This design was run with modified .lib files in place of the original ASAP7 PDK's. Gate delays, capacitances and power were changed (see the excerpt below), so these are not the results of the original ASAP7. The PDK's .lef, .gds and wire RC files are unchanged.

### config.mk
export PLATFORM = asap7
export DESIGN_NAME = restoring_divider_seq
export DESIGN_NICKNAME = d
export VERILOG_FILES = /design/src/rtl/restoring_divider_seq.sv
export SDC_FILE = /design/constraint.sdc
export NUM_CORES = 1
export LEC_CHECK = 0
export BC_NLDM_LIB_FILES = /design/modified/asap7sc7p5t_AO_RVT_FF_nldm_211120.lib /design/modified/asap7sc7p5t_INVBUF_RVT_FF_nldm_220122.lib /design/modified/asap7sc7p5t_OA_RVT_FF_nldm_211120.lib /design/modified/asap7sc7p5t_SIMPLE_RVT_FF_nldm_211120.lib /design/modified/asap7sc7p5t_SEQ_RVT_FF_nldm_220123.lib
export BUFFER_PORTS_ARGS = -buffer_cell BUFx2_ASAP7_75t_R
export CELL_PAD_IN_SITES_DETAIL_PLACEMENT = 1
export CELL_PAD_IN_SITES_GLOBAL_PLACEMENT = 1
export CORE_ASPECT_RATIO = 1.5
export CORE_UTILIZATION = 25
export CORNER = BC
export DETAILED_ROUTE_END_ITERATION = 10
export HOLD_SLACK_MARGIN = 6.0
export PLACE_DENSITY = 0.51
export REMOVE_ABC_BUFFERS = 1
export SYNTH_ARGS = -nofsm -noshare
export SYNTH_HDL_FRONTEND = slang
export SYNTH_SLANG_ARGS = --single-unit
export TNS_END_PERCENT = 5
### constraint.sdc
# times in ps, capacitances in fF
create_clock -name clk -period 515 [get_ports clk]
set_clock_uncertainty 5 [all_clocks]
set_input_delay 51.5 -clock clk [delete_from_list [all_inputs] [get_ports clk]]
set_output_delay 51.5 -clock clk [all_outputs]
set_load 2 [all_outputs]
### src/rtl/restoring_divider_seq.sv
// Sequential unsigned restoring divider that resolves one quotient bit per clock.
// Optional macro DIV_ZERO_FAST_EN: a zero divisor finishes one edge after acceptance.

module subtractor_lookahead #(
    parameter int SIZE = 6
) (
    input  logic [SIZE-1:0] a_i,
    input  logic [SIZE-1:0] b_i,
    output logic [SIZE-1:0] diff_o,
    output logic            borrowOut_o
);

    logic [SIZE-1:0] gen;
    logic [SIZE-1:0] prop;
    logic [SIZE:0]   carry;
    logic            term;

    // a - b as a + ~b + 1; carry out of the top bit means no borrow occurred
    assign gen  = a_i & ~b_i;
    assign prop = a_i ^ ~b_i;

    always_comb begin
        carry    = '0;
        term     = 1'b0;
        carry[0] = 1'b1;
        for (int i = 0; i < SIZE; i++) begin
            term = 1'b1;
            for (int j = 0; j <= i; j++) begin
                term = term & prop[j];
            end
            carry[i+1] = term;
            for (int j = 0; j <= i; j++) begin
                term = gen[j];
                for (int k = j + 1; k <= i; k++) begin
                    term = term & prop[k];
                end
                carry[i+1] = carry[i+1] | term;
            end
        end
    end

    assign diff_o      = prop ^ carry[SIZE-1:0];
    assign borrowOut_o = carry[SIZE];

endmodule

module restoring_divider_seq #(
    parameter int SIZE = 5
) (
    input  logic            clk,
    input  logic            rst_n,
    input  logic            start,
    input  logic [SIZE-1:0] dividend,
    input  logic [SIZE-1:0] divisor,
    output logic            busy,
    output logic            done,
    output logic [SIZE-1:0] quotient,
    output logic [SIZE-1:0] remainder,
    output logic            div_by_zero
);

    localparam int CNT_W = $clog2(SIZE) + 1;

    typedef enum logic [1:0] {
        IDLE = 2'd0,
        RUN  = 2'd1,
        DONE = 2'd2
    } state_t;

    state_t           state_q, state_d;
    logic [SIZE:0]    rAcc_q, rAcc_d;
    logic [SIZE-1:0]  qShift_q, qShift_d;
    logic [SIZE:0]    dReg_q, dReg_d;
    logic [CNT_W-1:0] cnt_q, cnt_d;
    logic             zFlag_q, zFlag_d;
    logic [SIZE-1:0]  quotient_q, quotient_d;
    logic [SIZE-1:0]  remainder_q, remainder_d;
    logic             divByZero_q, divByZero_d;
    logic             done_q, done_d;

    logic [SIZE:0]    trial;
    logic [SIZE:0]    diff;
    logic             noBorrow;

    assign trial = {rAcc_q[SIZE-1:0], qShift_q[SIZE-1]};

    subtractor_lookahead #(.SIZE(SIZE + 1)) u_sub (
        .a_i         (trial),
        .b_i         (dReg_q),
        .diff_o      (diff),
        .borrowOut_o (noBorrow)
    );

    always_ff @(posedge clk or negedge rst_n) begin
        if (!rst_n) begin
            state_q     <= IDLE;
            rAcc_q      <= '0;
            qShift_q    <= '0;
            dReg_q      <= '0;
            cnt_q       <= '0;
            zFlag_q     <= 1'b0;
            quotient_q  <= '0;
            remainder_q <= '0;
            divByZero_q <= 1'b0;
            done_q      <= 1'b0;
        end else begin
            state_q     <= state_d;
            rAcc_q      <= rAcc_d;
            qShift_q    <= qShift_d;
            dReg_q      <= dReg_d;
            cnt_q       <= cnt_d;
            zFlag_q     <= zFlag_d;
            quotient_q  <= quotient_d;
            remainder_q <= remainder_d;
            divByZero_q <= divByZero_d;
            done_q      <= done_d;
        end
    end

    always_comb begin
        state_d     = state_q;
        rAcc_d      = rAcc_q;
        qShift_d    = qShift_q;
        dReg_d      = dReg_q;
        cnt_d       = cnt_q;
        zFlag_d     = zFlag_q;
        quotient_d  = quotient_q;
        remainder_d = remainder_q;
        divByZero_d = divByZero_q;
        done_d      = 1'b0;

        unique case (state_q)
            IDLE, DONE: begin
                if (start) begin
                    state_d  = RUN;
                    rAcc_d   = '0;
                    qShift_d = dividend;
                    dReg_d   = {1'b0, divisor};
                    cnt_d    = '0;
                    zFlag_d  = (divisor == '0);
                end else begin
                    state_d = IDLE;
                end
            end
            RUN: begin
`ifdef DIV_ZERO_FAST_EN
                // The dividend is still unshifted here, so it is the natural remainder
                if (zFlag_q) begin
                    state_d     = DONE;
                    quotient_d  = '1;
                    remainder_d = qShift_q;
                    divByZero_d = 1'b1;
                    done_d      = 1'b1;
                end else
`endif
                begin
                    rAcc_d   = noBorrow ? diff : trial;
                    qShift_d = {qShift_q[SIZE-2:0], noBorrow};
                    cnt_d    = cnt_q + CNT_W'(1);
                    if (cnt_q == CNT_W'(SIZE - 1)) begin
                        state_d     = DONE;
                        quotient_d  = qShift_d;
                        remainder_d = rAcc_d[SIZE-1:0];
                        divByZero_d = zFlag_q;
                        done_d      = 1'b1;
                    end
                end
            end
            default: state_d = IDLE;
        endcase
    end

    assign busy        = (state_q == RUN);
    assign done        = done_q;
    assign quotient    = quotient_q;
    assign remainder   = remainder_q;
    assign div_by_zero = divByZero_q;

endmodule
### asap7_excerpts/config.mk
# Excerpt of asap7/config.mk
# A value set with ?= is a default, which the design's own settings replace.
export DONT_USE_CELLS          = *x1p*_ASAP7* *xp*_ASAP7*
export DONT_USE_CELLS          += SDF* ICG*
export IO_PLACER_H             ?= M4
export IO_PLACER_V             ?= M5
export PLACE_DENSITY ?= 0.60
export MIN_ROUTING_LAYER       ?= M2
export MIN_CLK_ROUTING_LAYER   ?= M4
export MAX_ROUTING_LAYER       ?= M7
### asap7_excerpts/tech.lef
# Excerpt of asap7/lef/asap7_tech_1x_201209.lef
LAYER M2
  TYPE ROUTING ;
  DIRECTION HORIZONTAL ;
  WIDTH 0.018 ;
  PITCH 0.045 0.036 ;
END M2
LAYER M3
  TYPE ROUTING ;
  DIRECTION VERTICAL ;
  PITCH 0.036 ;
  WIDTH 0.018 ;
END M3
LAYER M4
  TYPE ROUTING ;
  DIRECTION HORIZONTAL ;
  PITCH 0.048 ;
  WIDTH 0.024 ;
END M4
LAYER M5
  TYPE ROUTING ;
  DIRECTION VERTICAL ;
  PITCH 0.048 ;
  WIDTH 0.024 ;
END M5
LAYER M6
  TYPE ROUTING ;
  DIRECTION HORIZONTAL ;
  PITCH 0.064 ;
  WIDTH 0.032 ;
END M6
LAYER M7
  TYPE ROUTING ;
  DIRECTION VERTICAL ;
  PITCH 0.064 ;
  WIDTH 0.032 ;
  TYPE ROUTING ;
  DIRECTION VERTICAL ;
END M7
# Excerpt of asap7/lef/asap7sc7p5t_28_R_1x_220121a.lef
SITE asap7sc7p5t
  CLASS CORE ;
  SIZE 0.054 BY 0.270 ;
END asap7sc7p5t
### asap7_excerpts/setRC.tcl
# Excerpt of asap7/setRC.tcl
# Resistance in kohm and capacitance in fF, per um of wire. Final timing uses extracted values instead.
set_layer_rc -layer M2 -resistance 4.62311E-02 -capacitance 1.84542E-01
set_layer_rc -layer M3 -resistance 3.63251E-02 -capacitance 1.53955E-01
set_layer_rc -layer M4 -resistance 2.03083E-02 -capacitance 1.89434E-01
set_layer_rc -layer M5 -resistance 1.93005E-02 -capacitance 1.71593E-01
set_layer_rc -layer M6 -resistance 1.18619E-02 -capacitance 1.76146E-01
set_layer_rc -layer M7 -resistance 1.25311E-02 -capacitance 1.47030E-01
set_wire_rc -signal -resistance 3.23151E-02 -capacitance 1.73323E-01
set_wire_rc -clock -resistance 5.13971E-02 -capacitance 1.44549E-01
### asap7_excerpts/modified/cells.lib
/* modified .lib (not the original values) */
/* An excerpt, not the whole library; the values are the modified ones that the flow read. It holds,
   for a selection of cell families, the type with the most instances after synthesis (run 1). It
   also covers part of the worst setup path after layout (run 1). Some of that path's arcs have
   their delay table, with only the index points near the path's slews and loads. Further tables are
   examples, with their first few index points only. All files have the units and conditions of the
   first. Everything else is left out. */
/* /design/modified/asap7sc7p5t_AO_RVT_FF_nldm_211120.lib (modified) */
library (asap7sc7p5t_AO_RVT_FF_nldm_211120) {
  delay_model : table_lookup;
  capacitive_load_unit (1,ff);
  leakage_power_unit : "1pW";
  time_unit : "1ps";
  voltage_unit : "1V";
  nom_voltage : 0.77;
  lu_table_template (delay_template_7x7_x1) {
    variable_1 : input_net_transition;
    variable_2 : total_output_net_capacitance;
  }
  cell (AO21x1_ASAP7_75t_R) {
    area : 0.08748;
    leakage_power () {
      value : 67.2524;
    }
    pin (Y) {
      direction : output;
      function : "(A1 * A2) + (B)";
      max_capacitance : 46.08;
      timing () {
        related_pin : "A1";
        timing_sense : positive_unate;
        timing_type : combinational;
        cell_rise (delay_template_7x7_x1) {
          index_1 ("5, 10");
          index_2 ("0.72, 1.44, 2.88");
          values ( \
            "10.9519, 12.9723, 16.5911", \
            "11.7317, 13.7554, 17.3694" \
          );
        }
      }
    }
    pin (A1) {
      direction : input;
      capacitance : 0.632408;
    }
    pin (A2) {
      direction : input;
      capacitance : 0.646856;
    }
    pin (B) {
      direction : input;
      capacitance : 0.647152;
    }
  }
}
/* /design/modified/asap7sc7p5t_INVBUF_RVT_FF_nldm_220122.lib (modified) */
library (asap7sc7p5t_INVBUF_RVT_FF_nldm_211120) {
  lu_table_template (delay_template_7x7_x1) {
    variable_1 : input_net_transition;
    variable_2 : total_output_net_capacitance;
  }
  power_lut_template (power_template_7x7_x1) {
    variable_1 : input_transition_time;
    variable_2 : total_output_net_capacitance;
  }
  cell (BUFx2_ASAP7_75t_R) {
    area : 0.0729;
    pin (Y) {
      direction : output;
      function : "A";
      max_capacitance : 92.16;
      timing () {
        related_pin : "A";
        timing_sense : positive_unate;
        timing_type : combinational;
        cell_fall (delay_template_7x7_x1) {
          index_1 ("20, 40");
          index_2 ("1.44, 2.88");
          values ( \
            "14.7085, 16.5073", \
            "18.5596, 20.4633" \
          );
        }
      }
    }
    pin (A) {
      direction : input;
      capacitance : 0.577042;
    }
  }
  cell (BUFx6f_ASAP7_75t_R) {
    area : 0.1458;
    leakage_power () {
      value : 166.995;
    }
    pin (Y) {
      direction : output;
      function : "A";
      max_capacitance : 184.32;
    }
    pin (A) {
      direction : input;
      capacitance : 1.33316;
    }
  }
  cell (INVx1_ASAP7_75t_R) {
    area : 0.04374;
    leakage_power () {
      value : 21.2005;
    }
    pin (Y) {
      direction : output;
      function : "!A";
      max_capacitance : 46.08;
      timing () {
        related_pin : "A";
        timing_sense : negative_unate;
        timing_type : combinational;
        cell_fall (delay_template_7x7_x1) {
          index_1 ("40, 80, 160");
          index_2 ("1.44, 2.88, 5.76, 11.52");
          values ( \
            "13.4072, 19.2551, 28.0674, 42.1341", \
            "17.0207, 24.7416, 36.6957, 54.626", \
            "21.223, 31.5828, 47.219, 71.5216" \
          );
        }
      }
      internal_power () {
        related_pin : "A";
        rise_power (power_template_7x7_x1) {
          index_1 ("5, 10");
          index_2 ("0.72, 1.44, 2.88");
          values ( \
            "0.131136, 0.135058, 0.138276", \
            "0.126261, 0.128622, 0.131011" \
          );
        }
      }
    }
    pin (A) {
      direction : input;
      capacitance : 0.64953;
    }
  }
  cell (INVx3_ASAP7_75t_R) {
    area : 0.0729;
    pin (Y) {
      direction : output;
      function : "!A";
      max_capacitance : 92.16;
      timing () {
        related_pin : "A";
        timing_sense : negative_unate;
        timing_type : combinational;
        cell_fall (delay_template_7x7_x1) {
          index_1 ("40, 80");
          index_2 ("5.76, 11.52");
          values ( \
            "15.3087, 22.3674", \
            "19.5527, 28.9917" \
          );
        }
      }
    }
    pin (A) {
      direction : input;
      capacitance : 1.86148;
    }
  }
}
/* /design/modified/asap7sc7p5t_OA_RVT_FF_nldm_211120.lib (modified) */
library (asap7sc7p5t_OA_RVT_FF_nldm_211120) {
  lu_table_template (delay_template_7x7_x1) {
    variable_1 : input_net_transition;
    variable_2 : total_output_net_capacitance;
  }
  cell (OA31x2_ASAP7_75t_R) {
    area : 0.2187;
    leakage_power () {
      value : 128.861;
    }
    pin (Y) {
      direction : output;
      function : "(A1 * B1) + (A2 * B1) + (A3 * B1)";
      max_capacitance : 92.16;
      timing () {
        related_pin : "A1";
        timing_sense : positive_unate;
        timing_type : combinational;
        cell_rise (delay_template_7x7_x1) {
          index_1 ("5, 10, 20");
          index_2 ("1.44, 2.88, 5.76");
          values ( \
            "17.2619, 19.5504, 23.3798", \
            "18.3479, 20.6446, 24.4676", \
            "20.7745, 23.06, 26.8667" \
          );
        }
      }
    }
    pin (A1) {
      direction : input;
      capacitance : 0.957322;
    }
    pin (A2) {
      direction : input;
      capacitance : 0.961543;
    }
    pin (A3) {
      direction : input;
      capacitance : 1.13552;
    }
    pin (B1) {
      direction : input;
      capacitance : 0.545041;
    }
  }
}
/* /design/modified/asap7sc7p5t_SIMPLE_RVT_FF_nldm_211120.lib (modified) */
library (asap7sc7p5t_SIMPLE_RVT_FF_nldm_250407) {
  lu_table_template (delay_template_7x7) {
    variable_1 : input_net_transition;
    variable_2 : total_output_net_capacitance;
  }
  power_lut_template (power_template_7x7) {
    variable_1 : input_transition_time;
    variable_2 : total_output_net_capacitance;
  }
  cell (AND3x1_ASAP7_75t_R) {
    area : 0.08748;
    cell_leakage_power : 41.9135;
    leakage_power () {
      value : 41.9135;
    }
    pin (Y) {
      direction : output;
      function : "(A * B * C)";
      max_capacitance : 46.08;
      timing () {
        related_pin : "A";
        timing_sense : positive_unate;
        timing_type : combinational;
        cell_rise (delay_template_7x7) {
          index_1 ("5, 10, 20");
          index_2 ("0.72, 1.44");
          values ( \
            "12.1861, 14.1667", \
            "13.1577, 15.1272", \
            "15.0834, 17.0633" \
          );
        }
      }
      internal_power () {
        related_pin : "C";
        rise_power (power_template_7x7) {
          index_1 ("5, 10");
          index_2 ("0.72, 1.44, 2.88");
          values ( \
            "0.213654, 0.219456, 0.226457", \
            "0.207354, 0.213093, 0.220117" \
          );
        }
      }
    }
    pin (A) {
      direction : input;
      capacitance : 0.542257;
    }
    pin (B) {
      direction : input;
      capacitance : 0.508331;
    }
    pin (C) {
      direction : input;
      capacitance : 0.535696;
    }
  }
  cell (FAx1_ASAP7_75t_R) {
    area : 0.20412;
    cell_leakage_power : 138.159;
    leakage_power () {
      value : 138.159;
    }
    pin (CON) {
      direction : output;
      function : "(!A * !B) + (!A * !CI) + (!B * !CI)";
      max_capacitance : 46.08;
      timing () {
        related_pin : "A";
        timing_sense : negative_unate;
        timing_type : combinational;
        cell_rise (delay_template_7x7) {
          index_1 ("5, 10");
          index_2 ("0.72, 1.44");
          values ( \
            "11.7987, 14.9738", \
            "12.9363, 16.1221" \
          );
        }
      }
    }
    pin (SN) {
      direction : output;
      function : "(A * B * !CI) + (A * !B * CI) + (!A * B * CI) + (!A * !B * !CI)";
      max_capacitance : 46.08;
    }
    pin (A) {
      direction : input;
      capacitance : 1.69592;
    }
    pin (B) {
      direction : input;
      capacitance : 1.86084;
    }
    pin (CI) {
      direction : input;
      capacitance : 1.37057;
    }
  }
  cell (NAND2x1_ASAP7_75t_R) {
    area : 0.08748;
    cell_leakage_power : 70.8321;
    leakage_power () {
      value : 70.8321;
    }
    pin (Y) {
      direction : output;
      function : "(!A) + (!B)";
      max_capacitance : 46.08;
    }
    pin (A) {
      direction : input;
      capacitance : 1.24083;
    }
    pin (B) {
      direction : input;
      capacitance : 1.24263;
    }
  }
  cell (NAND2x2_ASAP7_75t_R) {
    area : 0.1458;
    pin (Y) {
      direction : output;
      function : "(!A) + (!B)";
      max_capacitance : 92.16;
      timing () {
        related_pin : "B";
        timing_sense : negative_unate;
        timing_type : combinational;
        cell_rise (delay_template_7x7) {
          index_1 ("40, 80");
          index_2 ("5.76, 11.52, 23.04, 46.08");
          values ( \
            "20.6535, 28.8941, 42.8074, 70.3437", \
            "27.7859, 38.615, 55.2151, 83.0832" \
          );
        }
      }
    }
    pin (A) {
      direction : input;
      capacitance : 2.41395;
    }
    pin (B) {
      direction : input;
      capacitance : 2.55502;
    }
  }
  cell (NOR2x1_ASAP7_75t_R) {
    area : 0.08748;
    cell_leakage_power : 36.6983;
    leakage_power () {
      value : 36.6983;
    }
    pin (Y) {
      direction : output;
      function : "(!A * !B)";
      max_capacitance : 46.08;
      timing () {
        related_pin : "A";
        timing_sense : negative_unate;
        timing_type : combinational;
        cell_rise (delay_template_7x7) {
          index_1 ("5, 10");
          index_2 ("0.72, 1.44, 2.88");
          values ( \
            "6.31528, 8.07355, 11.5125", \
            "7.44964, 9.26403, 12.7202" \
          );
        }
      }
    }
    pin (A) {
      direction : input;
      capacitance : 1.04586;
    }
    pin (B) {
      direction : input;
      capacitance : 1.06002;
    }
  }
  cell (OR3x1_ASAP7_75t_R) {
    area : 0.08748;
    cell_leakage_power : 64.0699;
    leakage_power () {
      value : 64.0699;
    }
    pin (Y) {
      direction : output;
      function : "(A) + (B) + (C)";
      max_capacitance : 46.08;
      timing () {
        related_pin : "A";
        timing_sense : positive_unate;
        timing_type : combinational;
        cell_rise (delay_template_7x7) {
          index_1 ("5, 10");
          index_2 ("0.72, 1.44, 2.88");
          values ( \
            "7.18958, 8.68759, 11.4954", \
            "8.20238, 9.70229, 12.5155" \
          );
        }
      }
    }
    pin (A) {
      direction : input;
      capacitance : 0.77136;
    }
    pin (B) {
      direction : input;
      capacitance : 0.723561;
    }
    pin (C) {
      direction : input;
      capacitance : 0.762596;
    }
  }
  cell (TIEHIx1_ASAP7_75t_R) {
    area : 0.04374;
    cell_leakage_power : 0.804307;
    leakage_power () {
      value : 0.804307;
    }
    pin (H) {
      direction : output;
      function : "1";
    }
  }
  cell (XNOR2x2_ASAP7_75t_R) {
    area : 0.16038;
    cell_leakage_power : 162.083;
    leakage_power () {
      value : 162.083;
    }
    pin (Y) {
      direction : output;
      function : "(A * B) + (!A * !B)";
      max_capacitance : 92.16;
      timing () {
        related_pin : "A";
        timing_sense : non_unate;
        timing_type : combinational;
        cell_rise (delay_template_7x7) {
          index_1 ("5, 10");
          index_2 ("1.44, 2.88, 5.76");
          values ( \
            "20.3206, 22.5426, 26.532", \
            "21.4529, 23.6802, 27.6656" \
          );
        }
      }
    }
    pin (A) {
      direction : input;
      capacitance : 1.3528;
    }
    pin (B) {
      direction : input;
      capacitance : 1.26792;
    }
  }
}
/* /design/modified/asap7sc7p5t_SEQ_RVT_FF_nldm_220123.lib (modified) */
library (asap7sc7p5t_SEQ_RVT_FF_nldm_220123) {
  lu_table_template (delay_template_7x7) {
    variable_1 : input_net_transition;
    variable_2 : total_output_net_capacitance;
  }
  power_lut_template (passive_power_template_7x1) {
    variable_1 : input_transition_time;
  }
  cell (DFFASRHQNx1_ASAP7_75t_R) {
    area : 0.37908;
    leakage_power () {
      value : 209.738;
    }
    pin (QN) {
      direction : output;
      function : "IQN";
      max_capacitance : 46.08;
      timing () {
        related_pin : "CLK";
        timing_sense : non_unate;
        timing_type : rising_edge;
        cell_rise (delay_template_7x7) {
          index_1 ("10, 20");
          index_2 ("5.76, 11.52, 23.04");
          values ( \
            "55.7841, 71.7891, 101.585", \
            "58.4135, 74.4125, 104.209" \
          );
        }
      }
    }
    pin (CLK) {
      direction : input;
      capacitance : 0.613845;
      internal_power () {
        when : "(!D * !RESETN * !SETN * !QN)";
        rise_power (passive_power_template_7x1) {
          index_1 ("5, 10, 20");
          values ( \
            "0.331155, 0.326363, 0.321722" \
          );
        }
      }
    }
    pin (D) {
      direction : input;
      capacitance : 0.760583;
    }
    pin (RESETN) {
      direction : input;
      capacitance : 0.979549;
    }
    pin (SETN) {
      direction : input;
      capacitance : 1.42064;
    }
    ff (IQN,IQNN) {
      clear : "!SETN";
      clocked_on : "CLK";
      next_state : "!D";
      preset : "!RESETN";
    }
  }
}
The following results are with the modified .lib, not the original.
======== Word-level counts from Yosys, hierarchy flattened ========
Index checks and enable logic that the tools add are counted.
storage, ports and cells
  output and inout bits ................... 13
  logic and storage cells ................. 75
  input bits .............................. 13
  flip-flop bits (word level) ............. 34
cells by class
  add/sub/neg operators ................... 1
  muxes and demuxes ....................... 12
  bitwise logic cells ..................... 40
  reduce and logical (&&, ||, !) cells .... 7
  eq/ne operators ......................... 5
operator list
  cell                                                    number
  AND 1 bit                                               20
  case mux 5 bit (2 select lines)                         2
  OR 1 bit                                                16
  2-to-1 mux 5 bit                                        3
  case mux 4 bit (2 select lines)                         1
  AND 6 bit                                               1
  NOT 5 -> 6 bit                                          1
  AND reduction 2 bit                                     3
  XOR 6 bit                                               1
  zero test 5 bit                                         1
  XOR 5 bit                                               1
  adder 4 x 1 -> 4 bit (second input constant)            1
  == test 4 x 3 -> 1 bit (second input constant)          1
  2-to-1 mux 4 bit                                        1
  case mux 2 bit (2 select lines)                         1
  2-to-1 mux 1 bit                                        3
  == test 2 x 1 -> 1 bit (second input constant)          1
  == test 2 bit (second input constant)                   1
  zero test 2 bit                                         1
  2-to-1 mux 2 bit                                        1
  inequality test 2 x 1 -> 1 bit (second input constant)  1
  inequality test 2 bit (second input constant)           1
  nonzero test 2 bit                                      1
  OR reduction 2 bit                                      1

======== Logic depth before layout (Yosys ltp) ========
Gate-level depths: netlist (run 1).
  depth in word-level cells ............... 15
  gate-level depth with buffers ........... 11
  gate-level depth less buffers ........... 11

======== Modules after synthesis ========
From an unflattened synthesis (run 1), not the netlist that was laid out.
unflattened totals
  cell total of the unflattened synthesis .. 184
  area total of the unflattened synthesis .. 26.681 um2
by module, submodules not included
  module                 sequential area each (um2)  cells each  instances  area each (um2)
  restoring_divider_seq  12.889                      157         1          23.751
  subtractor_lookahead   0.000                       27          1          2.931

======== Least setup slack after synthesis (run 1) ========
Ideal clock, no wire load.
  kind .................................... reg2reg
  from .................................... register dReg_q[0]
  to ...................................... register rAcc_q[4]
  stages on the path, launching flop included .. 12
  data required time ...................... 495.6 ps
  arrival ................................. 211.5 ps
  period minus slack after synthesis ...... 231.0 ps
  slack ................................... 284.0 ps
  buffers on the path ..................... 0
  setup time .............................. 14.4 ps
  path through ............................ DFFASRHQNx1 > INVx1 > AND2x2 > FAx1 > INVx1 > FAx1 > INVx1 > FAx1 > XOR2x2 > AND3x1 > AO21x1 > AO32x1
between the ends
  longest elaborated chain between the ends .. 15
  elaborated cells between the ends (all ways) .. 26
  classes of those cells .................. 2 x mux; 24 x bitwise
ends and longest elaborated chain
  what                                       RTL line  text
  from (decl)                                73        logic [SIZE:0] dReg_q, dReg_d;
  from (signal assigned)                     110       dReg_q <= dReg_d;
  NOT 5 -> 6 bit (*)                         19, 20
  XOR 6 bit or AND 6 bit (tied branches)     20, 19
  AND 1 bit (on tied branches) (5 in a row)  29, 35
  OR 1 bit (6 in a row)                      37        carry[i+1] = carry[i+1] | term;
  2-to-1 mux 5 bit (*)                       157       rAcc_d = noBorrow ? diff : trial;
  case mux 5 bit (2 select lines) (*)        132       unique case (state_q)
  to (signal assigned)                       108       rAcc_q <= rAcc_d;
  to (decl)                                  71        logic [SIZE:0] rAcc_q, rAcc_d;
Every way passes the cells marked *; elsewhere a longest branch is shown, timed or not.
A chain may end at the register's enable or synchronous reset.

======== Worst setup path in the final report (run 1) ========
  from .................................... register state_q[0]
  to ...................................... output port busy
between the ends
  longest elaborated chain between the ends .. 1
ends and longest elaborated chain
  what                    RTL line  text
  from (decl)             70        state_t state_q, state_d;
  from (signal assigned)  107       state_q <= state_d;
  == test 2 x 1 -> 1 bit  173       assign busy = (state_q == RUN);
  to (decl)               55        output logic busy,
Every way passes these cells.

======== Use of the excerpt's cells after synthesis (run 1) ========
cells by type
  library cell                   number  area (um2)
  DFFASRHQNx1                    34      12.889
  INVx1                          34      1.487
  AND3x1                         15      1.312
  AO21x1                         13      1.137
  NAND2x1                        12      1.050
  OA31x2                         6       1.312
  FAx1                           3       0.612
  NOR2x1                         3       0.262
  OR3x1                          3       0.262
  XNOR2x2                        2       0.321
  INVx3                          2       0.146
  BUFx6f                         1       0.146
  NAND2x2                        1       0.146
  BUFx2                          1       0.073
  TIEHIx1                        1       0.044
  types not in the excerpt (17)  42      5.453
  total                          173     26.652

======== Worst setup path after layout (run 1), arc by arc ========
With extracted wires. A load is pins plus wire; the timer also models wire resistance, so a delay can differ from the table's value at that load.
launch
  kind .................................... reg2out
  launch clock arrival .................... 33.0 ps
arc by arc
  library cell  pins       transitions   input wire delay (ps)  input slew (ps)  output load (fF)  cell delay (ps)
  DFFASRHQNx1   CLK to QN  rise to rise  0.0                    13.5             8.49              63.7
  INVx1         A to Y     rise to fall  1.0                    59.8             5.30              30.2
  NAND2x2       B to Y     fall to rise  0.7                    41.6             12.43             29.7
  INVx3         A to Y     rise to fall  1.0                    43.9             6.82              16.7
  BUFx2         A to Y     fall to fall  1.1                    23.0             2.16              16.1
end of the path
  arrival ................................. 193.5 ps
  data required time ...................... 458.5 ps
  slack ................................... 265.0 ps

The following results are with the modified .lib, not the original.
==> results of run 1 <==
[final timing paths]
kind,start,end,slack (ps),cells past startpoint
max,state_q[0]$_DFFE_PN0P_,busy,265,4
min,divisor[4],zFlag_q$_DFFE_PN0P_,23,3
max reg2reg,dReg_q[0]$_DFFE_PN0P_,rAcc_q[4]$_DFFE_PN0P_,272,11
min reg2reg,quotient[0]$_DFFE_PN0P_,quotient[0]$_DFFE_PN0P_,33,1
max in group asynchronous,rst_n,div_by_zero$_DFFE_PN0P_,453,1
min in group asynchronous,rst_n,rAcc_q[1]$_DFFE_PN0P_,28,1
[cell type report]
type,count,area share
inverters,36,0.0496
tie cells,34,0.0452
multi-input cells,98,0.354
well taps,92,0.0815
clock inverters,2,0.00399
clock buffers,6,0.0186
flip-flops and latches,34,0.391
repair buffers,25,0.0554
[layout by cell type (no fill, tap or decap), drive strengths merged, types with 4 or more instances in the layout]
cell	n
INV	38
DFFASRHQN	34
NAND2	13
TIEHI	34
AND2	8
OA31	6
AND3	15
AO21	13
BUF	31
OAI21	4
OA21	6
[worst register-to-register path: stages, from the launching register on]
cell	delay, ps
DFFASRHQNx1	43
INVx1	15
AND2x2	14
FAx1	12
INVx1	11
FAx1	13
INVx1	11
FAx1	30
XOR2x2	36
AND3x1	14
AO21x1	11
AO32x1	16
[where the power goes]
group / switching, mW / internal [mW] / total [mW] / leakage [nW]
Clock: 0.0385 / 0.0209 / 0.0594 / 0.345
Combinational: 0.166 / 0.119 / 0.285 / 7.63
Sequential: 0.0457 / 0.167 / 0.213 / 4.40
Total: 0.250 / 0.307 / 0.557 / 12.4
[sequential cells by signal, indices dropped and copies added (netlist names)]
name         count
rAcc_q           5
qShift_q         5
quotient         5
done             1
dReg_q           5
zFlag_q          1
cnt_q            4
div_by_zero      1
remainder        5
state_q          2
[metrics by stage]
stage | hold WS, ps | utilization | std cells | total power [mW]
2_1_floorplan | 30.1 | - | 202 | 0.453
3_3_place_gp | 32.7 | 0.310 | 319 | 0.504
3_5_place_dp | 32.8 | 0.310 | 319 | 0.504
4_1_cts | 22.7 | 0.317 | 327 | 0.564
5_1_grt | 22.6 | 0.317 | 327 | 0.585
6_report | 23.1 | 0.317 | 327 | 0.557
[logic make-up after synthesis]
logic type               after synthesis
AND/OR/NAND/NOR                       46
AO/OA/AOI/OAI                         45
buffers and inverters                 40
flip-flops                            34
adder cells (fa/ha/maj)                4
XOR/XNOR                               3
other                                  1
[Yosys cell counts (all sizes together), types with 2 or more instances]
master,count,area share
OAI21,4,0.018
INV,36,0.061
OR3,3,0.0098
AO32,3,0.013
NOR2,3,0.0098
AO21,13,0.043
AO31,3,0.026
AOI21,3,0.013
DFFASRHQN,34,0.48
FA,3,0.023
OR4,2,0.0077
NAND2,13,0.045
AND2,8,0.026
OA21,6,0.023
AND3,15,0.049
OA31,6,0.049
XNOR2,2,0.012
AO211,2,0.018
BUF,4,0.016
OA211,3,0.013
[per-layer routing]
metal	global-route usage	wire (µm)
M4	0.0129	22
M2	0.0868	198
M6	0	0
M3	0.0994	281
M7	0	0
M5	0.0238	25
==> results.sh, run 1 <==
export IMPL_final_layout_size_suffix_gt1_frac=0.294
export IMPL_drc=0
export IMPL_timing_critical_path_to_type="output pin"
export IMPL_async_flop_share=1.00
export IMPL_regArea_um2=12.9
export IMPL_number_of_unique_standard_cell_types_used_by_synthesis=32
export IMPL_slew_margin_rel=0.643
export IMPL_finalCriticalPeriod_ps=250
export IMPL_drv_cap=0
export IMPL_routedWlPerCell_um=1.61
export IMPL_timing_fmax_mhz=4000
export IMPL_synth_flop_cell="DFFASRHQNx1"
export IMPL_critical_path_buf_inv_count=3
export IMPL_post_synthesis_cells=173
export IMPL_dieArea_um2=153
export IMPL_p_leak_nw=12.4
export IMPL_synth_compound_area_frac=0.229
export IMPL_cell_by_cell_listing_of_the_critical_path="INVx1 > NAND2x2 > INVx3 > BUFx2"
export IMPL_cts_made_buffers=5
export IMPL_vias=1666
export IMPL_unrepaired_setup_endpoints_after_global_routing="false"
export IMPL_grt_overflow=0
export IMPL_clk_pin_slew_worst_paths_ps=14
export IMPL_tritoncts="done"
export IMPL_grt_pass1_vias=1727
export IMPL_setup_viol=0
export IMPL_totalNegativeSetupSlack_ps=0
export IMPL_firstDrtPassIters=2
export IMPL_synth_simple_gate_area_frac=0.163
export IMPL_hold_violations=0
export IMPL_detail_route_antenna_nets=0
export IMPL_half_perimeter_wire_length_of_the_detailed_placement_result_um=403
export IMPL_syn_mean_instance_area_um2=0.154
export IMPL_crit_path_top_delay_cell="DFFASRHQNx1"
export IMPL_drt_iter0_markers=40
export IMPL_part_of_the_yosys_area_used_for_sequential_elements=0.484
export IMPL_fillCellCount=587
export IMPL_preCtsSetupSlack_ps=274
export IMPL_cts_hold_fix_bufs=0
export IMPL_final_net_count=250
export IMPL_pwr_density_cell_nw_per_um2=16900
export IMPL_path_delay_family="flip-flops"
export IMPL_port_buffers=25
export IMPL_area_growth_syn_to_layout_pct=23.5
export IMPL_clk_path_buf_depth=2
export IMPL_cts_root_buffer_cell="BUFx4"
export IMPL_pnr_worst_setup_slack_ps=265
export IMPL_run_status="complete, no violations"
export IMPL_placement_cell_area_um2=32.2
export IMPL_clock_latency_ps=34
export IMPL_row_count=46
export IMPL_gp_weighted_congestion=0.497
export IMPL_detail_route_vias_per_cell=5.09
export IMPL_synthesis_yosys_warnings=1
export IMPL_synth_seq_cells=34
export IMPL_core_area_um2=104
export IMPL_floorplan_die_width_um=10.4
export IMPL_post_cts_resized_instances=0
export IMPL_global_route_usage_total=0.0459
export IMPL_crit_path_max_incr_delay_ps=64
export IMPL_crit_path_max_fanout=11
export IMPL_setup_worst_path_start_class="register"
export IMPL_fp_dieH_um=14.6
export IMPL_setup_worst_path_class="reg -> out"
export IMPL_synthesis_area_um2=26.7
export IMPL_start_util=0.256
export IMPL_grt_max_degree=35
export IMPL_final_max_slew_violation_count=0
export IMPL_min_period_over_period=0.485
export IMPL_cts_sinks=34
export IMPL_timing_hold_worst_class="in -> reg"
export IMPL_critical_path_arrival_ps=193
export IMPL_num_io_pins=26
export IMPL_synth_xor_xnor_area_share=0.0181
export IMPL_cp_required_ps=459
export IMPL_worst_slew_pin_transition_ps=114
export IMPL_main_combinational_cell_family_by_area_after_synthesis="compound AO/OA/AOI/OAI gates"
export IMPL_grt_first_pass_wirelength_um=861
export IMPL_ir_drop_v=0.00204
export IMPL_multiInputGateArea_um2=11.7
export IMPL_cts_setup_buffers=0
export IMPL_antenna_cells_inserted=0
export IMPL_fin_area_um2=32.9
export IMPL_detail_route_wirelength_um=527
export IMPL_post_synth_fa_ha_maj_area_fraction=0.0279
export IMPL_h_tree_depth=2
No activity file was read; power rests on OpenSTA's default activity.
==> run 2: changes to the inputs <==
clock period = 240 ps   (was 515 ps; I/O delays follow)
The following results are with the modified .lib, not the original.
==> results.sh, run 2 (synthesis gave the netlist of run 1 again) <==
export IMPL_cts_made_buffers=5
export IMPL_start_util=0.256
export IMPL_place_detailed_instances=324
export IMPL_final_layout_size_suffix_gt1_frac=0.344
export IMPL_share_of_total_power_in_the_clock_network=0.107
export IMPL_global_route_usage_total=0.0467
export IMPL_drc=0
export IMPL_min_delay_worst_endpoint="qShift_q[0]$_DFFE_PN0P_"
export IMPL_detail_route_vias_per_cell=5.11
export IMPL_placement_cell_area_um2=32.6
export IMPL_area_growth_syn_to_layout_pct=28.7
export IMPL_pnr_worst_setup_slack_ps=12.4
export IMPL_critical_path_arrival_ps=244
export IMPL_drt_iter0_markers=23
export IMPL_detail_route_antenna_nets=0
export IMPL_clk_path_buf_depth=2
export IMPL_p_leak_nw=13.1
export IMPL_most_common_layout_cells="BUFx2, INVx1, DFFASRHQNx1, TIEHIx1, AND3x1"
export IMPL_timing_critical_path_to_type="register"
export IMPL_setup_worst_path_start_class="register"
export IMPL_clock_latency_ps=34
export IMPL_grt_first_pass_wirelength_um=874
export IMPL_layoutNonFillerInstCount=345
export IMPL_num_io_pins=26
export IMPL_tritoncts="done"
export IMPL_h_tree_depth=2
export IMPL_ff2ff_setup_slack_ps=12
export IMPL_cts_root_buffer_cell="BUFx4"
export IMPL_internal_power_uw=670
export IMPL_dieArea_um2=153
export IMPL_cp_required_ps=256
export IMPL_vias=1763
export IMPL_floorplan_die_width_um=10.4
export IMPL_mostFrequentLayoutCell="BUFx2"
export IMPL_preCtsSetupSlack_ps=14.2
export IMPL_min_delay_start="dividend[0]"
export IMPL_min_period_over_period=0.948
export IMPL_run_status="complete, no violations"
export IMPL_grt_max_degree=35
export IMPL_timing_hold_worst_class="in -> reg"
export IMPL_firstDrtPassIters=2
export IMPL_port_buffers=25
export IMPL_ir_drop_v=0.00513
export IMPL_setup_worst_path_class="reg -> reg"
export IMPL_p_switching_uw=551
export IMPL_p_sw_frac=0.451
export IMPL_critical_path_reg2reg_startpoint="qShift_q[4]$_DFFE_PN0P_"
export IMPL_routedWlPerCell_um=1.59
export IMPL_drv_cap=0
export IMPL_final_max_slew_violation_count=0
export IMPL_min_delay_path_depth=4
export IMPL_unrepaired_setup_endpoints_after_global_routing="false"
export IMPL_final_net_count=268
export IMPL_reg2reg_depth=10
export IMPL_fp_dieH_um=14.6
export IMPL_antenna_cells_inserted=0
export IMPL_crit_path_max_fanout=6
export IMPL_cts_setup_buffers=0
export IMPL_timing_fmax_mhz=4390
export IMPL_finalCriticalPeriod_ps=228
export IMPL_hold_violations=0
export IMPL_fin_area_um2=34.3
export IMPL_gp_weighted_congestion=0.505
export IMPL_power_share_sequential=0.368
export IMPL_slew_margin_rel=0.642
export IMPL_worst_slew_pin_transition_ps=114
export IMPL_cts_sinks=34
export IMPL_power_share_combinational=0.526
export IMPL_pwr_density_cell_nw_per_um2=35600
export IMPL_half_perimeter_wire_length_of_the_detailed_placement_result_um=413
export IMPL_grt_overflow=0
export IMPL_clk_pin_slew_worst_paths_ps=15
export IMPL_totalNegativeSetupSlack_ps=0
export IMPL_row_count=46
export IMPL_detail_route_wirelength_um=548
export IMPL_setup_viol=0
export IMPL_worst_r2r_endpoint="rAcc_q[2]$_DFFE_PN0P_"
export IMPL_grt_pass1_vias=1761
export IMPL_final_hold_worst_slack_ps=7.97
export IMPL_core_area_um2=104
==> run 2: per-stage QoR <==
stage / power (mW) / utilization
2_1_floorplan: 0.972 / -
3_3_place_gp: 1.10 / 0.314
3_5_place_dp: 1.10 / 0.314
4_1_cts: 1.24 / 0.330
5_1_grt: 1.28 / 0.330
6_report: 1.22 / 0.330
==> run 2: repair_timing <==
| action | 4_1_cts | 5_1_grt |
|---|---|---|
| hold endpoints to repair | 36 | 0 |
| gates resized for setup | 0 | 0 |
| hold buffers | 13 | 0 |
==> run 2: power groups by stage <==
stage	Clock (mW)	Combinational, mW	Sequential, mW
2_1_floorplan	0	0.524	0.448
4_1_cts	0.136	0.650	0.451
3_5_place_dp	0	0.646	0.456
6_report	0.131	0.642	0.449
3_3_place_gp	0	0.642	0.455
5_1_grt	0.141	0.679	0.458
==> run 2: final cells by class <==
class	instances	area, µm²
multi-input combinational	98	11.7
inverter	36	1.63
clock inverter	3	0.233
tap	92	2.68
timing repair buffer	43	3.21
fill	607	69.6
clock buffer	5	0.510
sequential	34	12.9
tie	34	1.49
==> run 2: worst max-delay path by stage <==
stage,startpoint,endpoint
floorplan,dReg_q[0]$_DFFE_PN0P_,rAcc_q[4]$_DFFE_PN0P_
global placement,dReg_q[0]$_DFFE_PN0P_,remainder[0]$_DFFE_PN0P_
detailed placement,qShift_q[4]$_DFFE_PN0P_,rAcc_q[1]$_DFFE_PN0P_
CTS,qShift_q[4]$_DFFE_PN0P_,rAcc_q[2]$_DFFE_PN0P_
global route,dReg_q[0]$_DFFE_PN0P_,remainder[0]$_DFFE_PN0P_
finish,qShift_q[4]$_DFFE_PN0P_,rAcc_q[2]$_DFFE_PN0P_
==> run 2: critical path, stage by stage, from the launching register on <==
cell and delay (ps):
DFFASRHQNx1 50, AND2x2 17, FAx1 11, INVx1 11
FAx1 13, INVx1 11, FAx1 21, BUFx3 17
AO211x2 22, AND3x1 19, OA31x2 16
==> run 2: routing by layer <==
metal	routed length (µm)	track usage	share of wire
M3	293	0.101	0.53
M4	15	0.0121	0.027
M7	0	0	0
M2	210	0.0890	0.38
M5	28	0.0246	0.051
M6	0	0	0
